===== src/rtl/alu_pipe_if.sv =====
// alu_pipe_if: valid/ready operation and result bus of the EX-stage ALU
interface alu_pipe_if #(
    parameter int WIDTH = 16
);
    logic             in_valid;
    logic             in_ready;
    logic [3:0]       op;
    logic [WIDTH-1:0] first;
    logic [WIDTH-1:0] second;
    logic             out_valid;
    logic             out_ready;
    logic [WIDTH-1:0] result;
    logic             zero_flag;
    logic             carry_flag;
    logic             ovf_flag;
    logic             neg_flag;
    logic             illegal_op;
    modport master (
        output in_valid, op, first, second, out_ready,
        input  in_ready, out_valid, result, zero_flag, carry_flag, ovf_flag, neg_flag, illegal_op
    );
    modport slave (
        input  in_valid, op, first, second, out_ready,
        output in_ready, out_valid, result, zero_flag, carry_flag, ovf_flag, neg_flag, illegal_op
    );
endinterface


===== src/rtl/alu_pipe.sv =====
// alu_pipe: handshaked EX-stage ALU with registered result/flags; ALU_MUL_EN adds opcode 1101 iterative multiply
module alu_pipe #(
    parameter int WIDTH = 16
) (
    input logic       clk,
    input logic       rst_n,
    alu_pipe_if.slave bus
);
    localparam int SHAMT_W = $clog2(WIDTH);
    typedef enum logic [1:0] {IDLE, BUSY, HOLD} state_t;
    state_t state, next_state;
    logic [WIDTH-1:0] res_q, alu_r;
    logic [WIDTH:0] sum, diff;
    logic [SHAMT_W-1:0] shamt;
    logic zero_q, carry_q, ovf_q, neg_q, ill_q;
    logic alu_c, alu_v, alu_ill, accept, is_mul, done;
    assign sum = {1'b0, bus.first} + {1'b0, bus.second};
    assign diff = {1'b0, bus.first} - {1'b0, bus.second};
    assign shamt = bus.second[SHAMT_W-1:0];
    assign bus.in_ready = (state == IDLE) || (state == HOLD && bus.out_ready);
    assign accept = bus.in_valid && bus.in_ready;
    assign bus.out_valid = state == HOLD;
    assign bus.result = res_q;
    assign bus.zero_flag = zero_q;
    assign bus.carry_flag = carry_q;
    assign bus.ovf_flag = ovf_q;
    assign bus.neg_flag = neg_q;
    assign bus.illegal_op = ill_q;
`ifdef ALU_MUL_EN
    logic [SHAMT_W-1:0] cnt;
    logic [WIDTH-1:0] acc, mcand, mplier, addend;
    assign is_mul = bus.op == 4'hd;
    assign done = cnt == SHAMT_W'(WIDTH - 1);
    assign addend = mplier[0] ? mcand : '0;
    // shift-add multiplier: one partial product per BUSY cycle, operands latched at acceptance
    always_ff @(posedge clk or negedge rst_n) begin
        if (!rst_n) begin
            cnt <= '0;
            acc <= '0;
            mcand <= '0;
            mplier <= '0;
        end else if (accept && is_mul) begin
            cnt <= '0;
            acc <= '0;
            mcand <= bus.first;
            mplier <= bus.second;
        end else if (state == BUSY) begin
            cnt <= cnt + 1'b1;
            acc <= acc + addend;
            mcand <= mcand << 1;
            mplier <= mplier >> 1;
        end
    end
`else
    assign is_mul = 1'b0;
    assign done = 1'b0;
`endif
    // single-cycle datapath; 1101 lands in default (illegal) unless the multiplier is built
    always_comb begin
        alu_r = '0;
        alu_c = 1'b0;
        alu_v = 1'b0;
        alu_ill = 1'b0;
        case (bus.op)
            4'h0: begin
                alu_r = sum[WIDTH-1:0];
                alu_c = sum[WIDTH];
                alu_v = (bus.first[WIDTH-1] == bus.second[WIDTH-1]) && (sum[WIDTH-1] != bus.first[WIDTH-1]);
            end
            4'h1: begin
                alu_r = diff[WIDTH-1:0];
                alu_c = diff[WIDTH];
                alu_v = (bus.first[WIDTH-1] != bus.second[WIDTH-1]) && (diff[WIDTH-1] != bus.first[WIDTH-1]);
            end
            4'h2: alu_r = bus.first & bus.second;
            4'h3: alu_r = bus.first | bus.second;
            4'h4: alu_r = ~bus.first;
            4'h5: alu_r = $signed(bus.first) >>> shamt;
            4'h6: alu_r = bus.first << shamt;
            4'h7: alu_r = {{(WIDTH-1){1'b0}}, $signed(bus.first) < $signed(bus.second)};
            4'h8: alu_r = '0;
            4'h9: alu_r = bus.first;
            4'ha: alu_r = {{(WIDTH-1){1'b0}}, bus.first == '0};
            4'hb: alu_r = {{(WIDTH-1){1'b0}}, bus.first != bus.second};
            4'hc: alu_r = bus.second;
`ifdef ALU_MUL_EN
            4'hd: alu_r = '0;
`endif
            default: alu_ill = 1'b1;
        endcase
    end
    // state register
    always_ff @(posedge clk or negedge rst_n) begin
        if (!rst_n) state <= IDLE;
        else state <= next_state;
    end
    // next state: accepted op wins, otherwise drain HOLD or finish BUSY
    always_comb begin
        next_state = state;
        if (accept) next_state = is_mul ? BUSY : HOLD;
        else if (state == HOLD && bus.out_ready) next_state = IDLE;
        else if (state == BUSY && done) next_state = HOLD;
    end
    // output register: loads on single-cycle acceptance or multiply completion, else holds
    always_ff @(posedge clk or negedge rst_n) begin
        if (!rst_n) begin
            res_q <= '0;
            zero_q <= 1'b0;
            carry_q <= 1'b0;
            ovf_q <= 1'b0;
            neg_q <= 1'b0;
            ill_q <= 1'b0;
        end else if (accept && !is_mul) begin
            res_q <= alu_r;
            zero_q <= alu_r == '0;
            carry_q <= alu_c;
            ovf_q <= alu_v;
            neg_q <= alu_r[WIDTH-1];
            ill_q <= alu_ill;
`ifdef ALU_MUL_EN
        end else if (state == BUSY && done) begin
            res_q <= acc + addend;
            zero_q <= (acc + addend) == '0;
            carry_q <= 1'b0;
            ovf_q <= 1'b0;
            neg_q <= (acc[WIDTH-1:0] + addend) >> (WIDTH - 1) != '0;
            ill_q <= 1'b0;
`endif
        end
    end
endmodule


===== src/flat_wrapper.sv =====
// flat-port wrapper written by rule: the top's interface ports become plain ports
module alu_pipe_flat 
#(
    parameter int WIDTH = 16
)
  (clk, rst_n, bus_in_valid, bus_op, bus_first, bus_second, bus_out_ready, bus_in_ready, bus_out_valid, bus_result, bus_zero_flag, bus_carry_flag, bus_ovf_flag, bus_neg_flag, bus_illegal_op);
  alu_pipe_if #(.WIDTH(WIDTH)) bus_i ();
  input logic clk;
  input logic rst_n;
  input wire logic [$bits(bus_i.in_valid)-1:0] bus_in_valid;
  input wire logic [$bits(bus_i.op)-1:0] bus_op;
  input wire logic [$bits(bus_i.first)-1:0] bus_first;
  input wire logic [$bits(bus_i.second)-1:0] bus_second;
  input wire logic [$bits(bus_i.out_ready)-1:0] bus_out_ready;
  output wire logic [$bits(bus_i.in_ready)-1:0] bus_in_ready;
  output wire logic [$bits(bus_i.out_valid)-1:0] bus_out_valid;
  output wire logic [$bits(bus_i.result)-1:0] bus_result;
  output wire logic [$bits(bus_i.zero_flag)-1:0] bus_zero_flag;
  output wire logic [$bits(bus_i.carry_flag)-1:0] bus_carry_flag;
  output wire logic [$bits(bus_i.ovf_flag)-1:0] bus_ovf_flag;
  output wire logic [$bits(bus_i.neg_flag)-1:0] bus_neg_flag;
  output wire logic [$bits(bus_i.illegal_op)-1:0] bus_illegal_op;
  assign bus_i.in_valid = bus_in_valid;
  assign bus_i.op = bus_op;
  assign bus_i.first = bus_first;
  assign bus_i.second = bus_second;
  assign bus_i.out_ready = bus_out_ready;
  assign bus_in_ready = bus_i.in_ready;
  assign bus_out_valid = bus_i.out_valid;
  assign bus_result = bus_i.result;
  assign bus_zero_flag = bus_i.zero_flag;
  assign bus_carry_flag = bus_i.carry_flag;
  assign bus_ovf_flag = bus_i.ovf_flag;
  assign bus_neg_flag = bus_i.neg_flag;
  assign bus_illegal_op = bus_i.illegal_op;
  alu_pipe #(.WIDTH(WIDTH)) u_core (.clk(clk), .rst_n(rst_n), .bus(bus_i));
endmodule

===== config.mk =====
export PLATFORM = asap7
export DESIGN_NAME = alu_pipe_flat
export DESIGN_NICKNAME = d
export VERILOG_FILES = /design/src/rtl/alu_pipe_if.sv /design/src/rtl/alu_pipe.sv /design/src/flat_wrapper.sv
export SDC_FILE = /design/constraint.sdc
export NUM_CORES = 1
export LEC_CHECK = 0
export BUFFER_PORTS_ARGS = -buffer_cell BUFx2_ASAP7_75t_R
export CORE_AREA = 0.8 0.8 14 14.2
export CORNER = WC
export CTS_BUF_LIST = BUFx4_ASAP7_75t_R BUFx8_ASAP7_75t_R BUFx16f_ASAP7_75t_R
export DETAILED_ROUTE_END_ITERATION = 8
export DIE_AREA = 0 0 14.8 15
export PLACE_DENSITY = 0.72
export SETUP_SLACK_MARGIN = 20.0
export SLEW_MARGIN = 30
export SYNTH_ARGS = -nofsm -noshare
export SYNTH_HDL_FRONTEND = slang
export SYNTH_SLANG_ARGS = --single-unit

===== constraint.sdc =====
# times in ps, capacitances in fF
create_clock -name clk -period 810 [get_ports clk]
set_clock_uncertainty 15 [all_clocks]
set_input_delay 121.5 -clock clk [delete_from_list [all_inputs] [get_ports clk]]
set_output_delay 121.5 -clock clk [all_outputs]
set_load 0.5 [all_outputs]

==> results by group, run 1 <==
Run status
  – Status: finished clean

Floorplanning
  – I/O pin count: 63
  – Core footprint: between 150 and 200 um2
  – Die span in x: about 15 um
  – Rows: between 40 and 50
  – Die Ht: 15 um
  – Initial Util: ~49%
  – Total die area: roughly 220 um2

Finish
  – Register Area: approximately 8.0 um2
  – Final #Nets: 946
  – Diodes inserted: 0
  – Post-route insts no fill: 1000
  – Fillers: 994
  – Share of layout cells above drive strength 1: 52.1%
  – Multi-input gate area: 67.4 um2
  – Layout area overhead: 14.9%

Synthesis
  – Combinational family with the most area after synthesis: compound AO/OA/AOI/OAI gates
  – Main flop type after synthesis: DFFASRHQNx1
  – Yosys top cell by area: DFFASRHQNx1
  – Top cells by area, synth: DFFASRHQNx1 (9.4%), OA211x2 (8.7%), AO21x1 (8.6%)
  – Syn Area/Cell: ~0.11 um2
  – Compound-Gate Fraction of Synth Area: 41.0%
  – Top cells by count, synth: AO21x1 (83), INVx1 (70), OA211x2 (63), AND2x2 (60), BUFx2 (49)
  – Post-synth ARST share: 100%
  – Yosys top cell area share: 9.40%
  – Top-count cell post-synth: AO21x1
  – Seq cells post-synth: 21
  – Cell Area, Synth: 84.7 um2
  – Post-synthesis adder-cell area fraction: 6.30%
  – Synthesized netlist cell count: 766
  – Post-synthesis sequential area ratio: 9.40%
  – Warnings, synthesis: 1
  – Post-synthesis simple-gate area fraction: 25.8%
  – Post-synthesis xor/xnor area fraction: 6.47%
  – Yosys cell types: around 50

Setup path
  – Worst-path cell chain: BUFx6f -> XNOR2x1 -> OA211x2 -> OA31x2 -> OA31x2 -> OAI21x1 -> MAJx2 -> MAJx2 -> FAx1 -> INVx1 -> AO33x2 -> NAND2x1 -> AND4x1 -> AND3x1 -> OA211x2 -> AND5x1 -> AND5x1 -> AO31x2
  – Slowest cell on crit path: AO33x2
  – Worst Path Buf+Inv: 2
  – Worst EP required: about 840 ps
  – Critical path capture point type: flip-flop
  – Worst Setup Start Kind: input pin
  – Critical path class: in -> reg
  – CP peak stage delay: 65 ps
  – Maximum fanout along the worst path: 2
  – CP top delay family: compound AO/OA/AOI/OAI gates
  – CP arrival: around 820 ps

Power and ir drop
  – PwrDens: 1600 nW/um2
  – Peak supply drop: 0.515 mV
  – Leak: slightly above 1000 nW
  – Power Total: ~160 uW

Clock tree
  – Total CTS buffers: 3
  – CTS Hold Bufs: 0
  – CTS H-tree lvls: 1
  – Clk root buf: BUFx4
  – Clk pin slew, worst setup/hold paths: 32 ps
  – Worst-Skew Late Latency: 73 ps
  – Clk sinks: 21
  – CTS max path bufs: 2
  – CTS tree: done

Routing
  – Wire length per cell: 2.32 um
  – M4 routed WL: roughly 300 um
  – Post-route ant nets: 0
  – M2 WL: 779 um
  – DR vias/cell: 8.10
  – Detail Route M3 WL: 1170 um
  – Drt pass-1 iters: 4
  – DR DRC count: 0
  – 1st-iter DRT viols: 344
  – Vias post-DR: 8095
  – Final WL: 2320 um

Placement
  – # port buffers: 62
  – Dpl cells: 987
  – HPWL after DPL: 1870 um
  – GPL Wtd Cong: 0.711

STA
  – F_max: 1260 MHz
  – Final worst path period need: 792 ps
  – Slew @ Worst Pin: roughly 170 ps
  – Setup Total Neg Slack: 0 ps
  – Final setup fails: 0
  – Hold Vio Cnt, Final: 0
  – Slew Limit Headroom: 46.0%
  – RSZ-0062 raised after global routing: yes
  – Max Slew Vio Count: 0
  – Tcrit/Tclk final: a little over nine tenths

Global routing
  – GRT Total Usage: between 10 and 15%
  – First-pass GRT wire length: 3470 um
  – Grt total ovfl: 0
  – Vias in the first global route: 6845
  – Pin count of the biggest net entering global routing: 66

Run
  – Max_cap viols: 0

Worst hold path
  – HP Class: in -> async
[worst paths after layout]
path / from / endpoint / slack, ps / cells after the start
worst max-delay path: bus_second[3] / u_core.bus.zero_flag / 18 / 18
worst min-delay path: rst_n / u_core.bus.result[6] / 47 / 1
worst max register to register: u_core.state[1] / u_core.bus.zero_flag / 314 / 8
worst min register to register: u_core.bus.result[10] / u_core.bus.result[10] / 69 / 1
max in group asynchronous: rst_n / u_core.state[1] / 701 / 1
min in group clk: bus_in_valid / u_core.state[1] / 66 / 3
[layout by cell type (no fill, tap or decap), types with 21 or more instances in the layout]
master | netlist | final
INVx1 | 70 | 67
NOR2x1 | 27 | 27
AO21x1 | 83 | 83
AND3x1 | 30 | 30
TIEHIx1 | 1 | 21
OA211x2 | 63 | 63
OR3x1 | 25 | 25
AND2x2 | 60 | 59
OA21x2 | 36 | 36
BUFx2 | 49 | 156
NAND2x1 | 47 | 47
MAJx2 | 36 | 36
DFFASRHQNx1 | 21 | 21
[per-stage QoR]
step | area (um2) | setup slack, ps | hold WS, ps | utilization, %
2_1_floorplan | 85.8 | -69.6 | 64.0 | -
3_3_place_gp | 95.0 | -66.7 | 67.4 | 54.5
3_5_place_dp | 95.0 | -74.3 | 69.1 | 54.5
4_1_cts | 95.7 | 20.2 | 47.4 | 54.9
5_1_grt | 97.4 | 8.22 | 50.5 | 55.9
6_report | 97.4 | 18.0 | 46.6 | 55.9
[worst reg2reg max path: stages, from the launching register on]
cell	delay [ps]
DFFASRHQNx1	90
OR2x2	48
AND2x2	42
AND4x1	46
AND3x1	37
OA211x2	43
AND5x1	55
AND5x1	58
AO31x2	34
[power breakdown]
| group | internal, mW | switching (mW) | leakage, nW |
|---|---|---|---|
| Sequential | 0.0253 | 0.00172 | 51.4 |
| Combinational | 0.0589 | 0.0550 | 972 |
| Clock | 0.00694 | 0.00658 | 6.60 |
| Total | 0.0912 | 0.0633 | 1030 |
[registers in the layout, summed over array words and instances, names as in the netlist]
name / flops
u_core.bus.result: 15
u_core.bus.carry_flag: 1
u_core.bus.illegal_op: 1
u_core.bus.neg_flag: 1
u_core.bus.ovf_flag: 1
u_core.bus.zero_flag: 1
u_core.state: 1
[layer usage]
| layer | track usage [%] | up-vias | part of all wire [%] |
|---|---|---|---|
| M1 | - | 3037 | - |
| M3 | 26.3 | 662 | 51 |
| M6 | 0 | 0 | 0.13 |
| M4 | 2.77 | 66 | 13 |
| M2 | 27.7 | 4328 | 34 |
| M7 | 0 | - | 0 |
| M5 | 1.70 | 2 | 2.5 |
[final cells by class]
type / instances / area share (%)
tap: 98 / 2.94
multi-input combinational: 603 / 69.3
clock buffer: 4 / 0.419
sequential: 21 / 8.18
inverter: 71 / 3.26
timing repair buffer: 182 / 15.0
tie: 21 / 0.943
[repair_timing]
item,4_1_cts,5_1_grt
setup buffers,3,4
pin swaps,11,19
endpoints found under the hold margin,0,0
endpoints found under the setup margin,1,1
gates resized for setup,3,38
[logic make-up (layout without fill, tap and decap cells)]
| family | after synthesis | in the layout |
|---|---|---|
| compound gates | 290 | 290 |
| xor+xnor | 34 | 34 |
| fa+ha+maj | 39 | 39 |
| buf+inv | 141 | 257 |
| flops | 21 | 21 |
| other cells | 1 | 21 |
| simple gates | 240 | 240 |
Power figures use the tool's default switching activity.
==> run 2, diff against run 1 <==
CORE_AREA = 0.8 0.8 13.3 13.5   (was 0.8 0.8 14 14.2)
DIE_AREA = 0 0 14.1 14.3   (was 0 0 14.8 15)
PLACE_DENSITY = 0.79   (was 0.72)
RECOVER_POWER = 100   (was unset)
==> run 2 against run 1 <==
Against the previous run: clock power is 7% lower; fmax is 0.41% higher; design area is 1.1% lower; final cell count is 1.4% lower; worst hold slack worse by 2.3 ps; first-iteration DRC count is 13% lower; highest routed layer is now M5; largest power group unchanged; sequential share of layout area is 0.093 points higher; clock-buffer cell count is 1 lower; wire length is 2.3% lower; register-to-register slack worse by 96 ps; critical path type unchanged; die area is 9.2% lower.
==> results by group, run 2 (synthesis results as in run 1) <==
Placement
  – Worst slack, placed: -72.1 ps
  – HPWL after DPL: 1810 um
  – GPL Wtd Cong: around 0.72
  – Post-DP Area: around 94 um2
  – Dpl cells: 977
  – # port buffers: 62

STA
  – Setup ws final: between 20 and 25 ps
  – Tcrit/Tclk final: 97.4%
  – Final setup fails: 0
  – Final hold slack: 44.3 ps
  – F_max: 1270 MHz
  – Hold Vio Cnt, Final: 0
  – RSZ-0062 raised after global routing: yes
  – Max Slew Vio Count: 0
  – Setup Total Neg Slack: 0 ps
  – Slew @ Worst Pin: 204 ps
  – Slew Limit Headroom: 36.1%
  – Final worst path period need: 789 ps

Finish
  – Layout area overhead: 13.6%
  – Max FFs per register: 15
  – Share of layout cells above drive strength 1: 51.6%
  – Fin util: 60.8%
  – Multi-input gate area: 67.4 um2
  – Fillers: between 800 and 900
  – Diodes inserted: 0
  – Final #Nets: about 940
  – Final Cell Area: roughly 96 um2
  – Post-route insts no fill: 986
  – Leading cell type in the layout, fill and taps excluded: BUFx2
  – Register Area: approximately 8.0 um2
  – Most frequent cells in the layout: BUFx2 (149), AO21x1 (83), INVx1 (67), OA211x2 (63), AND2x2 (60)

Clock tree
  – Clk root buf: BUFx4
  – CTS H-tree lvls: 1
  – Clk sinks: 21
  – Worst-Skew Late Latency: 74 ps
  – CTS max path bufs: 2
  – Total CTS buffers: 3
  – Clk pin slew, worst setup/hold paths: 34 ps
  – CTS Hold Bufs: 0
  – CTS tree: done

Setup path
  – Worst Setup Start Kind: input pin
  – Crit path from: bus_first[7]
  – Worst EP required: around 840 ps
  – Maximum fanout along the worst path: 2
  – Critical path capture point type: flip-flop
  – CP arrival: 821 ps
  – Worst r2r src: u_core.state[1]
  – Critical path class: in -> reg

Routing
  – Final WL: 2260 um
  – Post-route ant nets: 0
  – DR vias/cell: 8.21
  – Wire length per cell: 2.29 um
  – Drt pass-1 iters: 4
  – 1st-iter DRT viols: 299
  – DR DRC count: 0
  – Vias post-DR: 8093

Run
  – Max_cap viols: 0

Floorplanning
  – Die span in x: 14.1 um
  – Core footprint: about 160 um2
  – I/O pin count: 63
  – Total die area: 202 um2
  – Die Ht: ~14 um
  – Rows: 47
  – Initial Util: between 50% and 60%

Power and ir drop
  – Power Total: around 150 uW
  – Leak: approximately 1000 nW
  – Clock group share of total power: 8.2%
  – Net Sw Frac: 41.3%
  – Sequential share of power: between 10% and 20%
  – Peak supply drop: 0.510 mV
  – Pint: 88.9 uW
  – Sw power: between 60 and 70 uW
  – Logic gate share of total power: approximately three quarters
  – PwrDens: 1590 nW/um2

Global routing
  – Pin count of the biggest net entering global routing: 66
  – Grt total ovfl: 0
  – GRT Total Usage: 13.1%
  – Vias in the first global route: 7051
  – First-pass GRT wire length: 3420 um

Worst hold path
  – HP Class: in -> async

Run status
  – Status: finished clean
[run 2: final timing paths]
check                                   endpoint  slack (ps)  cells past startpoint
max                         u_core.bus.zero_flag          21                     18
min                         u_core.bus.result[9]          44                      1
max reg2reg                 u_core.bus.zero_flag         218                      8
min reg2reg                u_core.bus.result[12]          67                      1
max in group asynchronous   u_core.bus.result[5]         700                      1
min in group clk                 u_core.state[1]          62                      3
[run 2: area by class of cell]
cell class                      count  area share [%]
Clock buffer                        3           0.318
Multi-Input combinational cell    603            70.0
Tie cell                           21           0.954
Tap cell                           94            2.85
Clock inverter                      1          0.0606
Inverter                           71            3.29
Sequential cell                    21            8.27
Timing Repair Buffer              172            14.3
[run 2: what timing repair did]
| item | CTS | global route |
|---|---|---|
| setup endpoints to repair | 1 | 1 |
| setup buffers | 0 | 3 |
| hold endpoints to repair | 0 | 0 |
| pin swaps | 8 | 23 |
| resized for setup | 1 | 37 |
[run 2: power by group through the flow]
stage          Sequential [mW]  Clock, mW  Combinational (mW)
6_report                0.0270     0.0125               0.114
5_1_grt                 0.0273     0.0132               0.118
4_1_cts                 0.0271     0.0126               0.111
3_5_place_dp            0.0276          0               0.110
3_3_place_gp            0.0275          0               0.110
2_1_floorplan           0.0274          0              0.0870
[run 2: worst max-delay path, cell delays in order]
cell     delay, ps
BUFx6f          20
XNOR2x2         44
AND2x2          33
OA31x2          41
OA31x2          46
OAI21x1         19
MAJx2           41
MAJx2           45
FAx1            33
INVx1           19
AO33x2          65
NAND2x1         19
AND4x1          47
AND3x1          37
OA211x2         43
AND5x1          55
AND5x1          58
AO31x2          33
[run 2: layer usage]
layer	wire length, um	GRT usage (%)	vias to the layer above
M7	0	0	-
M6	0	0	0
M5	73	2.63	0
M4	326	2.27	85
M3	1150	28.4	772
M2	714	29.3	4216
M1	-	-	3020
==> run 3, diff against run 2 <==
GPL_TIMING_DRIVEN = 0   (was unset)
==> run 3 against run 2 <==
Against the previous run: power grew 2.1%; largest cell class unchanged; worst hold slack improved by 2.5 ps; critical path depth unchanged; die area did not move.
==> results by group, run 3 (synthesis results as in run 1) <==
Finish
  – Final #Nets: 929
  – Most frequent cells in the layout: BUFx2 (125), AO21x1 (83), INVx1 (64), OA211x2 (63), AND2x2 (59)
  – Share of layout cells above drive strength 1: 52.0%
  – Max FFs per register: 15
  – Post-route insts no fill: 979
  – Final Cell Area: 98.2 um2
  – Leading cell type in the layout, fill and taps excluded: BUFx2
  – Layout area overhead: 15.8%
  – Diodes inserted: 0

Power and ir drop
  – Peak supply drop: 0.472 mV
  – Leak: roughly 1100 nW
  – Power Total: approximately 160 uW
  – PwrDens: 1590 nW/um2

Global routing
  – Vias in the first global route: 7180
  – Pin count of the biggest net entering global routing: 22
  – GRT Total Usage: 14.5%
  – First-pass GRT wire length: around 3700 um
  – Grt total ovfl: 0

Routing
  – M4 routed WL: 399 um
  – Drt pass-1 iters: 4
  – Detail Route M3 WL: 1260 um
  – DR DRC count: 0
  – DR vias/cell: about 8.5
  – Vias post-DR: between 8000 and 9000
  – Post-route ant nets: 0
  – 1st-iter DRT viols: 251
  – Final WL: around 2500 um
  – Wire length per cell: 2.54 um
  – M2 WL: 747 um

Floorplanning
  – Rows: 47
  – I/O pin count: between 60 and 70
  – Initial Util: approximately 54%
  – Die span in x: approximately 14 um
  – Total die area: 202 um2
  – Die Ht: 14.3 um
  – Core footprint: around 160 um2

STA
  – Slew Limit Headroom: 57.5%
  – RSZ-0062 raised after global routing: yes
  – Hold Vio Cnt, Final: 0
  – Tcrit/Tclk final: 99.1%
  – Final setup fails: 0
  – Final worst path period need: around 800 ps
  – F_max: roughly 1200 MHz
  – Slew @ Worst Pin: 136 ps
  – Setup ws final: 6.99 ps
  – Final hold slack: approximately 47 ps
  – Max Slew Vio Count: 0

Clock tree
  – CTS H-tree lvls: 1
  – Worst-Skew Late Latency: 73 ps
  – CTS tree: done
  – Clk sinks: 21
  – CTS Hold Bufs: 0
  – Clk root buf: BUFx4
  – Clk pin slew, worst setup/hold paths: 31 ps
  – Total CTS buffers: 3
  – CTS max path bufs: 2

Setup path
  – Maximum fanout along the worst path: 3
  – Critical path capture point type: flip-flop
  – Reg2Reg Depth: 9
  – Worst EP required: 841 ps
  – Critical path class: in -> reg
  – CP arrival: 834 ps
  – Worst Setup Start Kind: input pin

Worst hold path
  – HP Class: in -> async

Placement
  – Worst slack, placed: -156 ps
  – Post-DP Area: 92.5 um2
  – HPWL after DPL: 1950 um
  – # port buffers: 54
  – Dpl cells: between 900 and 1000
  – GPL Wtd Cong: 0.744

Run
  – Max_cap viols: 0

Run status
  – Status: finished clean
-- run 3: changes by cell type in the layout (fill, tap and decap cells not counted), moves of 2 or more --
cell,previous run,this run
BUFx6f,8,13
AND5x1,3,1
INVx1,67,64
BUFx2,149,125
AND5x2,0,2
BUFx4f,0,6
BUFx12f,2,7
-- run 3: layer usage --
metal	track usage (%)	up-vias	share of wire [%]
M7	0	-	0.12
M6	0	2	0
M5	3.04	2	3.3
M4	3.63	109	16
M3	31.1	874	50
M2	32.1	4342	30
M1	-	3005	-
-- run 3: repair_timing --
| action | 4_1_cts | 5_1_grt |
|---|---|---|
| setup buffers | 38 | 5 |
| pin swaps | 23 | 15 |
| gates resized for setup | 66 | 10 |
| endpoints found under the setup margin | 2 | 1 |
-- run 3: area by class of cell --
| cell class | instances | area, um2 |
|---|---|---|
| tap | 94 | 2.74 |
| timing repair buffer | 97 | 8.08 |
| sequential | 21 | 7.96 |
| tie | 21 | 0.919 |
| buffer | 68 | 6.95 |
| clock buffer | 4 | 0.408 |
| multi-input combinational | 603 | 67.9 |
| fill | 890 | 60.1 |
| inverter | 71 | 3.24 |
-- run 3: where the power goes --
group	switching [mW]	internal [mW]	total, mW	leakage [nW]
logic	0.0561	0.0588	0.116	1000
clock network	0.00651	0.00694	0.0135	6.60
registers	0.00174	0.0253	0.0271	51.4
total	0.0644	0.0911	0.156	1060
-- run 3: per-stage QoR --
stage | TNS (ps) | utilization [%]
global placement | -379 | 58.4
global route | 0 | 62.0
finish | 0 | 62.0
detailed placement | -392 | 58.4
CTS | 0 | 61.6
floorplan | -69.6 | -
-- run 3: worst max-delay path: stages --
cell and delay, ps:
BUFx12f 18, XNOR2x1 31, OA211x2 41, OA31x2 49, OA31x2 48, OAI21x1 21
MAJx2 43, MAJx2 48, FAx1 40, INVx1 23, AO33x2 67, NAND2x1 19
AND4x1 48, AND3x1 36, OA211x2 45, AND5x2 52, AND5x2 50, AO31x2 31
-- run 3: path summary, 6_finish.rpt --
kind / to / slack [ps] / startpoint
max: u_core.bus.zero_flag / 7 / bus_first[3]
min: u_core.bus.result[0] / 47 / rst_n
max reg2reg: u_core.bus.zero_flag / 273 / u_core.state[1]
min reg2reg: u_core.bus.result[10] / 66 / u_core.bus.result[10]
max in group asynchronous: u_core.bus.result[11] / 699 / rst_n
min in group clk: u_core.state[1] / 65 / bus_in_valid
